[src/rtl/fetch_queue.sv]
// Fetch-to-decode instruction queue: DEPTH {pc, instr} entries, 1-cycle enq-to-deq latency, enq_ready independent of deq_ready.
// Optional FETCH_QUEUE_BYPASS_EN forwards enq straight to deq when empty (zero latency); flush empties the queue at the edge.
module fetch_queue #(
  parameter int DEPTH = 4,
  parameter int CNT_W = $clog2(DEPTH) + 1
) (
  input  logic             clk,
  input  logic             rst,
  input  logic             flush,
  input  logic             enq_valid,
  output logic             enq_ready,
  input  logic [31:0]      enq_pc,
  input  logic [31:0]      enq_instr,
  output logic             deq_valid,
  input  logic             deq_ready,
  output logic [31:0]      deq_pc,
  output logic [31:0]      deq_instr,
  output logic [CNT_W-1:0] count
);

  localparam int PTR_W = $clog2(DEPTH);
  localparam logic [CNT_W-1:0] FULL_CNT = CNT_W'(DEPTH);

  typedef struct packed {
    logic [31:0] pc;
    logic [31:0] instr;
  } entry_t;

  entry_t           mem [DEPTH];
  logic [PTR_W-1:0] head;
  logic [PTR_W-1:0] tail;
  logic [CNT_W-1:0] cnt;
  logic             enq_fire;
  logic             deq_fire;
  logic             wr_en;
  logic             rd_en;
`ifdef FETCH_QUEUE_BYPASS_EN
  logic             bypass;
`endif

  assign count = cnt;

  always_comb begin
    enq_ready = (cnt != FULL_CNT) & ~flush;
`ifdef FETCH_QUEUE_BYPASS_EN
    bypass    = (cnt == '0) & enq_valid & ~flush;
    deq_valid = ((cnt != '0) | enq_valid) & ~flush;
    deq_pc    = bypass ? enq_pc    : mem[head].pc;
    deq_instr = bypass ? enq_instr : mem[head].instr;
`else
    deq_valid = (cnt != '0) & ~flush;
    deq_pc    = mem[head].pc;
    deq_instr = mem[head].instr;
`endif
    enq_fire = enq_valid & enq_ready;
    deq_fire = deq_valid & deq_ready;
`ifdef FETCH_QUEUE_BYPASS_EN
    // A bypassed entry consumed this cycle never touches storage.
    wr_en = enq_fire & ~(bypass & deq_ready);
    rd_en = deq_fire & ~bypass;
`else
    wr_en = enq_fire;
    rd_en = deq_fire;
`endif
  end

  always_ff @(posedge clk or posedge rst) begin
    if (rst) begin
      head <= '0;
      tail <= '0;
      cnt  <= '0;
    end else if (flush) begin
      head <= '0;
      tail <= '0;
      cnt  <= '0;
    end else begin
      if (wr_en) tail <= tail + 1'b1;
      if (rd_en) head <= head + 1'b1;
      case ({wr_en, rd_en})
        2'b10:   cnt <= cnt + 1'b1;
        2'b01:   cnt <= cnt - 1'b1;
        default: cnt <= cnt;
      endcase
    end
  end

  // Storage is deliberately left unreset; deq data is meaningless while deq_valid is low.
  always_ff @(posedge clk) begin
    if (wr_en) mem[tail] <= {enq_pc, enq_instr};
  end

`ifndef SYNTHESIS
  always @(posedge clk) begin
    if (!rst) begin
      assert (cnt <= FULL_CNT);
`ifndef FETCH_QUEUE_BYPASS_EN
      assert (!(deq_valid && cnt == '0));
`endif
    end
  end
`endif

endmodule

[config.mk]
export PLATFORM = ihp-sg13g2
export DESIGN_NAME = fetch_queue
export DESIGN_NICKNAME = d
export VERILOG_FILES = /design/src/rtl/fetch_queue.sv
export SDC_FILE = /design/constraint.sdc
export NUM_CORES = 1
export LEC_CHECK = 0
export BUFFER_PORTS_ARGS = -buffer_cell sg13g2_buf_2
export CAP_MARGIN = 25
export CORE_MARGIN = 20
export CORE_UTILIZATION = 25
export DETAILED_ROUTE_END_ITERATION = 7
export PLACE_DENSITY = 0.48
export RECOVER_POWER = 25
export SYNTH_ARGS = -nofsm -noshare
export SYNTH_HDL_FRONTEND = slang
export SYNTH_SLANG_ARGS = --single-unit
[constraint.sdc]
create_clock -name clk -period 2.6 [get_ports clk]
set_input_delay 0.13 -clock clk [delete_from_list [all_inputs] [get_ports clk]]
set_output_delay 0.13 -clock clk [all_outputs]
set_load 0.1 [all_outputs]
# Word level (Yosys, flattened, before mapping)
# Memories as Yosys holds them, arrays and structs flattened.
# Cells that the tools add are included.
[word_totals]
memories = 1
elab_cells = 28
inputBits = 69
ramBits = 256
output_inout_bits = 69
register_bits = 7
[memory_table]
columns = ["memory", "depth", "width", "rd", "rd_ports_with_merged_regs", "wr", "line_no", "text"]
rows = [
  ["mem", 4, 64, 1, 0, 1, "29", "entry_t mem [DEPTH];"],
]
[op_classes]
bitwise_logic = 5
eq_ne = 3
muxes = 8
n_reduce_logical = 4
n_addsub = 4
[op_table]
columns = ["cell", "n"]
rows = [
  ["two-way mux 2 bit", 4],
  ["one-hot mux 3 bit (2 select lines)", 1],
  ["nonzero test 3 bit", 2],
  ["adder 2 x 1 -> 2 bit (second input constant)", 2],
  ["AND 1 bit", 4],
  ["nonzero test 2 bit", 2],
  ["adder 3 x 1 -> 3 bit (second input constant)", 1],
  ["two-way mux 3 bit", 1],
  ["!= test 3 bit (second input constant)", 1],
  ["subtractor 3 x 1 -> 3 bit (second input constant)", 1],
  ["equality test 2 x 1 -> 1 bit (second input constant)", 1],
  ["equality test 2 bit (second input constant)", 1],
  ["two-way mux 1 bit", 2],
  ["NOT 1 bit", 1],
]

# Depth between registers and ports, before layout
# Gate-level depths: netlist of run 1.
[depth]
depth_word = 6
ltp_mapped = 8
depth_no_buf = 4

# Worst setup path after synthesis of run 1
# No wires, ideal clock.
[synth_timing]
path_kind = "register -> register"
from = "reg cnt[1], in the netlist count[1]"
to = "mem mem[3][10] (netlist name)"
arrival_time_ps = 1372
period_less_slack_ps = 1494
required_ps = 2478
setup_time_ps = 122
stages_incl_launch_ff = 8
slack_ps = 1106
path_buffers = 3
path_cell_list = "dfrbpq_1 buf_16 nor2_2 a21oi_2 and4_2 buf_16 buf_16 mux2_1"
[synth_between]
elab_chain_len = 5
[synth_rtl]
columns = ["element", "line_no", "text"]
rows = [
  ["from (decl)", "32", "logic [CNT_W-1:0] cnt;"],
  ["from (signal assigned)", "80", "2'b10: cnt <= cnt + 1'b1;"],
  ["from (signal assigned)", "81", "2'b01: cnt <= cnt - 1'b1;"],
  ["from (signal assigned)", "82", "default: cnt <= cnt;"],
  ["!= test 3 bit", "44", "enq_ready = (cnt != FULL_CNT) & ~flush;"],
  ["AND 1 bit", "44", ""],
  ["AND 1 bit", "55", "enq_fire = enq_valid & enq_ready;"],
  ["two-way mux 1 bit", "89", "if (wr_en) mem[tail] <= {enq_pc, enq_instr};"],
  ["two-way mux 1 bit (implied by the code)", "89", ""],
  ["to (decl)", "29", ""],
]
# No other way between the ends.

# Worst setup path after layout of run 1
[layout_timing]
from = "reg head[0]"
to = "out deq_instr[14]"
[layout_between]
elab_chain_len = 1
[layout_rtl]
columns = ["element", "line_no", "text"]
rows = [
  ["from (decl)", "30", "logic [PTR_W-1:0] head;"],
  ["from (signal assigned)", "78", "if (rd_en) head <= head + 1'b1;"],
  ["memory read (4 x 64 bit)", "-", ""],
  ["to (decl)", "17", "output logic [31:0] deq_instr,"],
]
# No other way between the ends.

==> results.json, run 1 <==
{
  "antenna_cells": 0,
  "cts_tree": "done",
  "start_util": 0.2540,
  "rows": 77,
  "wl_per_cell_um": 34.76,
  "yosysSeqAreaShare": 0.5914,
  "die-width_um": 335.2,
  "fmax_mhz": 549.4,
  "hold_viol": 0,
  "yosys_most_used_dff": "dfrbpq_1",
  "viasPerCell": 5.527,
  "synth_largest_area_cell": "dfrbpq_1",
  "post-dp-hpwl_um": 29280,
  "startpoint_type": "flop",
  "grt_remaining_overflow": 0,
  "drtPass1Iterations": 4,
  "hold_end": "mem[3][3]$_DFFE_PP_",
  "setup_viol": 0,
  "ys_seq_elements": 263,
  "cap_violations": 0,
  "fillers": 5461,
  "cts_buffer_depth": 3,
  "power_leakage_nw": 3894,
  "drive_gt1_frac": 0.1703,
  "post-cts-setup-buffers": 0,
  "coreArea_sq_mm": 0.08578,
  "relSlewSlack": 0.8130,
  "rrSetupSlack_ps": 830,
  "nets": 1208,
  "h-tree-depth": 3,
  "worstReg2RegEnd": "mem[0][12]$_DFFE_PP_",
  "port_buffers": 137,
  "power.density_mw_per_mm2": 523.5,
  "endpoint_kind": "output port",
  "wirelength_um": 39800,
  "grt_pass1_wl_um": 58280,
  "drv_fanout": 0,
  "status": "completed",
  "io_pins": 138,
  "reg2reg_from": "count[1]$_DFFE_PP0P_",
  "antenna_found_initial": 0,
  "well_tap_count": 0,
  "drtAntennaViolNets": 0,
  "period_share": 0.7001,
  "num_vias": 6328,
  "crit_arrival_ps": 1690,
  "whs_path_depth": 2,
  "cts.sinks": 263,
  "die_area_sq_mm": 0.1124,
  "worstHoldPathType": "input port to flop",
  "drv_slew": 0,
  "ys_top_cells_by_area": "dfrbpq_1 59%, mux2_1 21%, mux4_1 11%",
  "finClkSkew_ps": 3.439,
  "dp.cells": 1094,
  "yosysMostFrequentCell": "dfrbpq_1",
  "worst-path-max-fanout": 7,
  "path_class": "flop to output port",
  "synth_cell_type_count": 30,
  "clkTransAtPathRegs_ps": 30,
  "synth_commonest_cells": "263 x dfrbpq_1, 253 x mux2_1, 64 x mux4_1",
  "ir_drop_uv": 5780,
  "grt_start_max_net_pins": 9,
  "clk_latency_ps": 270,
  "netlist_area_sq_mm": 0.02179,
  "die_h_um": 335.2,
  "cts_buffers": 42,
  "drt-initial-drc-count": 162,
  "tightest_slew_ps": 468.9,
  "period_minus_slack_ps": 1820,
  "grt_pass1_vias": 7329,
  "avgSynthCellArea_sq_um": 32.04,
  "instances_no_fill": 1145,
  "required_ps": 2470,
  "fin_setup_tns_ps": 0,
  "track_usage": 0.04698,
  "synth_cells": 680,
  "synth_warnings": 1,
  "rsz0062_at_grt": "no",
  "clockRootBuffer": "buf_16",
  "routabilityCongestion": 0.5056,
  "ff2ff_path_depth": 6,
  "drcViolationCount": 0,
  "syn_to_final_growth_pct": 20.74,
  "cts-resized-gates": 0,
  "min_from": "enq_instr[3]",
  "synth_top_area_share": 0.5914
}
[worst max-delay path by stage]
stage                         startpoint                    to  cells past startpoint
floorplan           count[1]$_DFFE_PP0P_  mem[3][10]$_DFFE_PP_                      7
global route        count[1]$_DFFE_PP0P_   mem[0][9]$_DFFE_PP_                      6
detailed placement             enq_valid   mem[0][4]$_DFFE_PP_                      7
global placement               enq_valid   mem[0][4]$_DFFE_PP_                      7
finish               head[0]$_DFFE_PP0P_         deq_instr[14]                      4
CTS                  head[0]$_DFFE_PP0P_         deq_instr[14]                      4
[stage by stage]
stage | setup slack [ps] | cell area [sq um] | hold WS (ps) | power, mW | utilization
floorplan | 1106 | 23640 | 259.1 | 9.294 | -
global placement | 866.4 | 24100 | 287.0 | 9.785 | 0.2809
detailed placement | 886.0 | 24100 | 297.2 | 9.798 | 0.2809
CTS | 647.9 | 26340 | 13.35 | 13.92 | 0.3071
global route | 514.0 | 26310 | 15.80 | 14.26 | 0.3067
finish | 779.7 | 26310 | 75.15 | 13.77 | 0.3067
[registers in the layout (all words and copies together) (netlist names)]
signal / count
head: 2
tail: 2
mem: 256
count: 3
[repair_timing]
| action | CTS | global route |
|---|---|---|
| setup endpoints to repair | 0 | 0 |
| hold buffers | 1 | 0 |
| hold endpoints to repair | 1 | 0 |
[placed cells by master (no fill, tap or decap), drive strengths merged, types with 2 or more instances in the layout]
cell,count
mux2,257
buf,258
nand3b,2
and3,2
inv,5
or3,2
mux4,64
a221oi,2
a21oi,5
nor2b,6
nand3,2
xnor2,2
dfrbpq,263
tiehi,256
nand2,2
nor2,9
[routing by layer]
| metal | track usage | vias up | wire (um) |
|---|---|---|---|
| Metal1 | - | 3494 | - |
| Metal2 | 0.1018 | 2819 | 19820 |
| Metal3 | 0.08712 | 15 | 19910 |
| Metal4 | 0 | 0 | 62 |
| Metal5 | 0 | - | 0 |
[final cells by class]
type                            instances  area, sq um  area share
Timing Repair Buffer                  210         1796     0.06829
Tie cell                              256         1858     0.07063
Sequential cell                       263        12880      0.4898
Clock inverter                          1        5.443   0.0002069
Clock buffer                           49         2223     0.08449
Multi-Input combinational cell        362         7517      0.2858
Inverter                                4        21.77   0.0008277
[critical path: stages, from the launching register on]
cell and delay [ps]:
dfrbpq_1 330, buf_2 230, buf_1 330, mux4_1 320, buf_2 200
[where the power goes]
part           switching (mW)  total (mW)  internal (mW)
combinational            1.45        2.43          0.984
clock                    1.32        4.06           2.74
sequential              0.356        7.28           6.92
total                    3.12        13.8           10.6
[cell families after synthesis]
kind of cell    Yosys count  share of synthesized area
compound gates            8                   0.004081
xor+xnor                  3                   0.001999
buf+inv                  54                    0.06279
flops                   263                     0.5914
mux                     321                     0.3263
other cells               1                  0.0003331
simple gates             30                    0.01316
Note: power is estimated with default switching activity, not from simulation.
==> run 2, diff against run 1 <==
ABC_AREA = 1   (was unset)
PLACE_DENSITY = 0.49   (was 0.48)
clock period = 1.5 ns   (was 2.6 ns; I/O delays follow)
==> run 2 against run 1 <==
Against the previous run:
- wire length grew 14%
- first-iteration DRC count is 100% higher
- largest power group unchanged
- combinational power grew to 4.5 times the previous value
- flip-flop and latch count is the same
- synthesized cell count is 94% higher
- critical path depth rose by 2
- via count up 56%
- area after synthesis is 2.3% higher
==> results.json, run 2 <==
{
  "track_usage": 0.05225,
  "antenna_found_initial": 0,
  "net-switching-power_mw": 9.074,
  "status": "completed",
  "cts_buffer_depth": 3,
  "drtPass1Iterations": 4,
  "nets": 1904,
  "power_leakage_nw": 3823,
  "power_mw": 31.13,
  "setup_viol": 0,
  "clkTransAtPathRegs_ps": 20,
  "fmax_mhz": 738.7,
  "largest_reg_flops": 256,
  "grt_start_max_net_pins": 9,
  "worstPathCellList": "inv_2 -> buf_8 -> buf_1 -> nand2_1 -> a22oi_1 -> buf_16",
  "ys_top_cells_by_area": "dfrbpq_1 58%, nand2_1 13%, o21ai_1 11%",
  "endpoint_kind": "output port",
  "drt-initial-drc-count": 332,
  "switching_share": 0.2914,
  "synth_top_area_share": 0.5781,
  "grt_pass1_vias": 10470,
  "synth_warnings": 1,
  "clk_latency_ps": 270,
  "die-width_um": 338.6,
  "startpoint_type": "flop",
  "drive_gt1_frac": 0.1358,
  "layout_commonest_cell": "nand2_1",
  "ir_drop_uv": 21290,
  "relSlewSlack": 0.8168,
  "wl_per_cell_um": 24.73,
  "power.density_mw_per_mm2": 1031,
  "grt_remaining_overflow": 0,
  "crit_slowest_cell": "a22oi_1",
  "cap_violations": 0,
  "p_comb_frac": 0.350,
  "internal_power_mw": 22.06,
  "cts_buffers": 42,
  "tightest_slew_ps": 459.4,
  "metal3_usage": 0.08478,
  "avgSynthCellArea_sq_um": 16.92,
  "holdWs_ps": 45.49,
  "syn_to_final_growth_pct": 35.52,
  "metal2_usage": 0.1284,
  "num_vias": 9885,
  "yosysMostFrequentCell": "nand2_1",
  "die_area_sq_mm": 0.1146,
  "path_delay_family": "buffers and inverters",
  "worst-path-max-fanout": 8,
  "fillers": 5657,
  "drtAntennaViolNets": 0,
  "antenna_cells": 0,
  "required_ps": 1420,
  "period_share": 0.9025,
  "yosys_most_used_dff": "dfrbpq_1",
  "well_tap_count": 0,
  "h-tree-depth": 3,
  "synth_cells": 1317,
  "ys_seq_elements": 263,
  "cts_tree": "done",
  "netlist_area_sq_mm": 0.02229,
  "yosysSeqAreaShare": 0.5781,
  "viasPerCell": 5.369,
  "regMostFlops": "mem",
  "worstHoldPathType": "input port to flop",
  "wirelength_um": 45530,
  "layout_common_cells": "394 x nand2_1, 262 x dfrbpq_1, 261 x o21ai_1, 256 x tiehi, 133 x a21oi_1",
  "rsz0062_at_grt": "yes",
  "post-dp-hpwl_um": 35350,
  "grt_pass1_wl_um": 71330,
  "hold_viol": 0,
  "rows": 78,
  "start_util": 0.2536,
  "power.share.clock": 0.225,
  "crit_arrival_ps": 1280,
  "drcViolationCount": 0,
  "synth_largest_area_cell": "dfrbpq_1",
  "seqPwrFrac": 0.426,
  "drv_fanout": 0,
  "io_pins": 138,
  "gr-usage-metal4": 0,
  "die_h_um": 338.6,
  "synth_commonest_cells": "392 x nand2_1, 263 x dfrbpq_1, 261 x o21ai_1",
  "coreArea_sq_mm": 0.08789,
  "synth_cell_type_count": 20,
  "drv_slew": 0,
  "grt_most_used_layer": "Metal2",
  "clockRootBuffer": "buf_16",
  "max_stage_delay_ps": 240,
  "routabilityCongestion": 0.5098,
  "port_buffers": 137,
  "cts.sinks": 263,
  "finClkSkew_ps": 5.933,
  "path_buf_inv": 4,
  "period_minus_slack_ps": 1354,
  "path_class": "flop to output port"
}
-- run 2: cells by family (layout without fill, tap and decap cells) --
| group | after synthesis | after routing | synth area share |
|---|---|---|---|
| AND/OR/NAND/NOR | 412 | 412 | 0.1368 |
| flip-flops | 263 | 263 | 0.5781 |
| buffers and inverters | 182 | 451 | 0.09281 |
| AO/OA/AOI/OAI | 459 | 459 | 0.1920 |
| other | 1 | 256 | 0.0003256 |
-- run 2: final timing paths --
path	startpoint	cells past startpoint	slack [ps]	endpoint
max reg2reg	count[1]$_DFFE_PP0P_	10	150	mem[3][11]$_DFFE_PP_
max	head[0]$_DFFE_PP0P_	6	150	deq_pc[27]
min reg2reg	mem[0][40]$_DFFE_PP_	2	280	mem[0][40]$_DFFE_PP_
min	enq_pc[17]	3	50	mem[3][49]$_DFFE_PP_
max in group asynchronous	rst	2	1270	head[0]$_DFFE_PP0P_
min in group asynchronous	rst	2	210	tail[1]$_DFFE_PP0P_
-- run 2: worst reg2reg max path, stage delays in order, from the launching register on --
cell and delay [ps]:
dfrbpq_1 190, nor2_1 180, nand2_2 90, nand3_1 90, inv_4 50, nand2b_1 50, buf_4 140, buf_1 170
buf_1 160, nand2_1 70, o21ai_1 40
-- run 2: power groups by stage --
| stage | clock network (mW) | registers, mW | logic, mW |
|---|---|---|---|
| finish | 7.00 | 13.2 | 10.9 |
| global route | 7.37 | 13.4 | 11.6 |
| CTS | 7.12 | 13.3 | 10.9 |
| detailed placement | 0 | 13.3 | 10.8 |
| global placement | 0 | 13.3 | 10.8 |
| floorplan | 0 | 13.2 | 5.79 |
-- run 2: per-stage QoR --
stage / instances / setup TNS (ps) / util / setup WS [ps] / instance area (sq um)
2_1_floorplan: 1572 / 0 / - / 39.39 / 24140
3_3_place_gp: 1783 / 0 / 0.3152 / 185.3 / 27700
3_5_place_dp: 1783 / 0 / 0.3152 / 194.0 / 27700
4_1_cts: 1838 / -70.35 / 0.3421 / -18.28 / 30070
5_1_grt: 1841 / -6.417 / 0.3437 / -3.532 / 30210
6_report: 1841 / 0 / 0.3437 / 146.3 / 30210
-- run 2: cell type report --
| type | instances | area [sq um] | area share |
|---|---|---|---|
| clock buffer | 49 | 2223 | 0.07358 |
| clock inverter | 1 | 5.443 | 0.0001802 |
| inverter | 77 | 431.8 | 0.01430 |
| multi-input combinational | 871 | 7316 | 0.2422 |
| sequential | 263 | 12890 | 0.4266 |
| tie | 256 | 1858 | 0.06151 |
| timing repair buffer | 324 | 5489 | 0.1817 |
-- run 2: timing repair --
item | in CTS | in global routing
setup buffers | 0 | 0
resized for setup | 20 | 28
hold buffers | 5 | 3
endpoints found under the setup margin | 33 | 55
pin swaps | 13 | 17
hold endpoints to repair | 9 | 3
-- run 2: metal layers --
layer,wire [um],up-vias,share of wire
Metal2,25140,4405,0.55
Metal5,0,-,0
Metal3,20000,71,0.44
Metal1,-,5409,-
Metal4,388,0,0.0085
==> run 3, diff against run 2 <==
PLACE_DENSITY = 0.46   (was 0.49)
==> run 3 against run 2 <==
Against the previous run:
- sequential power barely moved
- maximum frequency fell by 0.90%
- register-to-register slack gained 30 ps
- wire length is 2.9% higher
- critical path depth unchanged
- sequential share of layout area decreased by 0.13 points
- critical endpoint is now deq_pc[22]
- cell area up 0.32%
- worst hold slack gained 4.8 ps
- largest power group unchanged
- non-clock buffer count grew 6
- first-iteration DRC count is 9.3% lower
- setup slack worse by 12 ps
==> results.json, run 3 (same netlist as run 2, synthesis figures left out) <==
{
  "status": "completed",
  "seqPwrFrac": 0.424,
  "die_area_sq_mm": 0.1146,
  "crit_arrival_ps": 1290,
  "ir_drop_uv": 42770,
  "post-cts-setup-buffers": 0,
  "port_buffers": 137,
  "worst-path-max-fanout": 8,
  "coreArea_sq_mm": 0.08789,
  "die_h_um": 338.6,
  "startpoint_type": "flop",
  "grt_remaining_overflow": 0,
  "path_delay_family": "buffers and inverters",
  "post-dp-hpwl_um": 36200,
  "setup_viol": 0,
  "syn_to_final_growth_pct": 35.96,
  "instances_no_fill": 1847,
  "fmax_mhz": 732.1,
  "drive_gt1_frac": 0.1446,
  "seqCellArea_sq_mm": 0.01289,
  "drcViolationCount": 0,
  "grt_pass1_vias": 10670,
  "cts_buffers": 42,
  "hold_viol": 0,
  "cts_tree": "done",
  "drv_fanout": 0,
  "drtPass1Iterations": 4,
  "endpoint": "deq_pc[22]",
  "grt_start_max_net_pins": 9,
  "max_stage_delay_ps": 220,
  "clockRootBuffer": "buf_16",
  "clk_latency_ps": 270,
  "crit_start": "head[0]$_DFFE_PP0P_",
  "power.density_mw_per_mm2": 1032,
  "cts_buffer_depth": 3,
  "crit_slowest_cell": "a22oi_1",
  "p_comb_frac": 0.352,
  "power.share.clock": 0.224,
  "viasPerCell": 5.343,
  "fin_setup_tns_ps": 0,
  "ff2ff_path_depth": 10,
  "period_minus_slack_ps": 1366,
  "worstHoldPathType": "input port to flop",
  "rows": 78,
  "dp.cells": 1789,
  "num_vias": 9868,
  "worstReg2RegEnd": "mem[1][45]$_DFFE_PP_",
  "endpoint_kind": "output port",
  "path_buf_inv": 4,
  "switching_share": 0.2911,
  "relSlewSlack": 0.8252,
  "layout_common_cells": "394 x nand2_1, 261 x o21ai_1, 261 x dfrbpq_1, 256 x tiehi, 132 x a21oi_1",
  "reg2reg_from": "count[1]$_DFFE_PP0P_",
  "power_mw": 31.26,
  "fin_ws_ps": 134.1,
  "track_usage": 0.05358,
  "required_ps": 1420,
  "finClkSkew_ps": 3.530,
  "period_share": 0.9106,
  "antenna_found_initial": 0,
  "io_pins": 138,
  "internal_power_mw": 22.16,
  "largest_reg_flops": 256,
  "cp.depth": 6,
  "multiInputGateArea_sq_mm": 0.007328,
  "routabilityCongestion": 0.5123,
  "drtAntennaViolNets": 0,
  "grt_pass1_wl_um": 72730,
  "drv_slew": 0,
  "pre_cts_slack_ps": 169.8,
  "path_class": "flop to output port",
  "wl_per_cell_um": 25.37,
  "nets": 1910,
  "fillers": 5677,
  "start_util": 0.2536,
  "well_tap_count": 0,
  "cap_violations": 0,
  "die-width_um": 338.6,
  "wirelength_um": 46860,
  "net-switching-power_mw": 9.101,
  "layout_commonest_cell": "nand2_1",
  "worstPathCellList": "buf_8 -> buf_1 -> buf_2 -> a21oi_1 -> a22oi_1 -> buf_16",
  "clkTransAtPathRegs_ps": 30,
  "antenna_cells": 0,
  "cts.sinks": 263,
  "regMostFlops": "mem",
  "rrSetupSlack_ps": 180,
  "power_leakage_nw": 3822,
  "drt-initial-drc-count": 301,
  "tightest_slew_ps": 438.4,
  "min_from": "enq_instr[7]",
  "h-tree-depth": 3,
  "rsz0062_at_grt": "no"
}
[run 3: power by group through the flow]
stage	clock (mW)	combinational [mW]	sequential [mW]
2_1_floorplan	0	5.79	13.2
3_3_place_gp	0	10.9	13.3
3_5_place_dp	0	10.9	13.3
4_1_cts	7.11	11.0	13.3
5_1_grt	7.38	11.7	13.4
6_report	6.99	11.0	13.3
[run 3: worst min-delay path by stage]
stage                     cells after the start                   end
final                                         3   mem[2][7]$_DFFE_PP_
after global routing                          3  mem[0][45]$_DFFE_PP_
after CTS                                     3   mem[2][7]$_DFFE_PP_
after detailed placement                      2  mem[2][12]$_DFFE_PP_
after global placement                        2  mem[0][52]$_DFFE_PP_
after floorplan                               1   head[1]$_DFFE_PP0P_
[run 3: per-stage QoR]
stage	hold slack, ps	cell area [sq um]	util
after floorplan	133.7	24140	-
after detailed placement	281.7	27720	0.3154
final	50.29	30310	0.3448
after global routing	8.389	30310	0.3448
after global placement	277.2	27720	0.3154
after CTS	0.1850	30150	0.3431
[run 3: tightest hold or removal path, cell delays in order]
cell     delay, ps
buf_2           60
inv_1           80
o21ai_1         70
[run 3: repair_timing]
action,CTS,global route
endpoints found under the hold margin,9,0
endpoints found under the setup margin,36,57
pin swaps,13,18
resized for setup,22,34
hold buffers,8,0
[run 3: layout make-up]
class,count,area share
Sequential cell,263,0.4253
Multi-Input combinational cell,871,0.2418
Timing Repair Buffer,330,0.1839
Clock buffer,49,0.07334
Tie cell,256,0.06131
Inverter,77,0.01425
Clock inverter,1,0.0001796
[run 3: metal layers]
metal / share of wire / track usage / wire, um / vias to the layer above
Metal1: - / - / - / 5410
Metal2: 0.52 / 0.1211 / 24580 / 4410
Metal3: 0.47 / 0.09534 / 22110 / 48
Metal4: 0.0036 / 0 / 169 / 0
Metal5: 0 / 0 / 0 / -
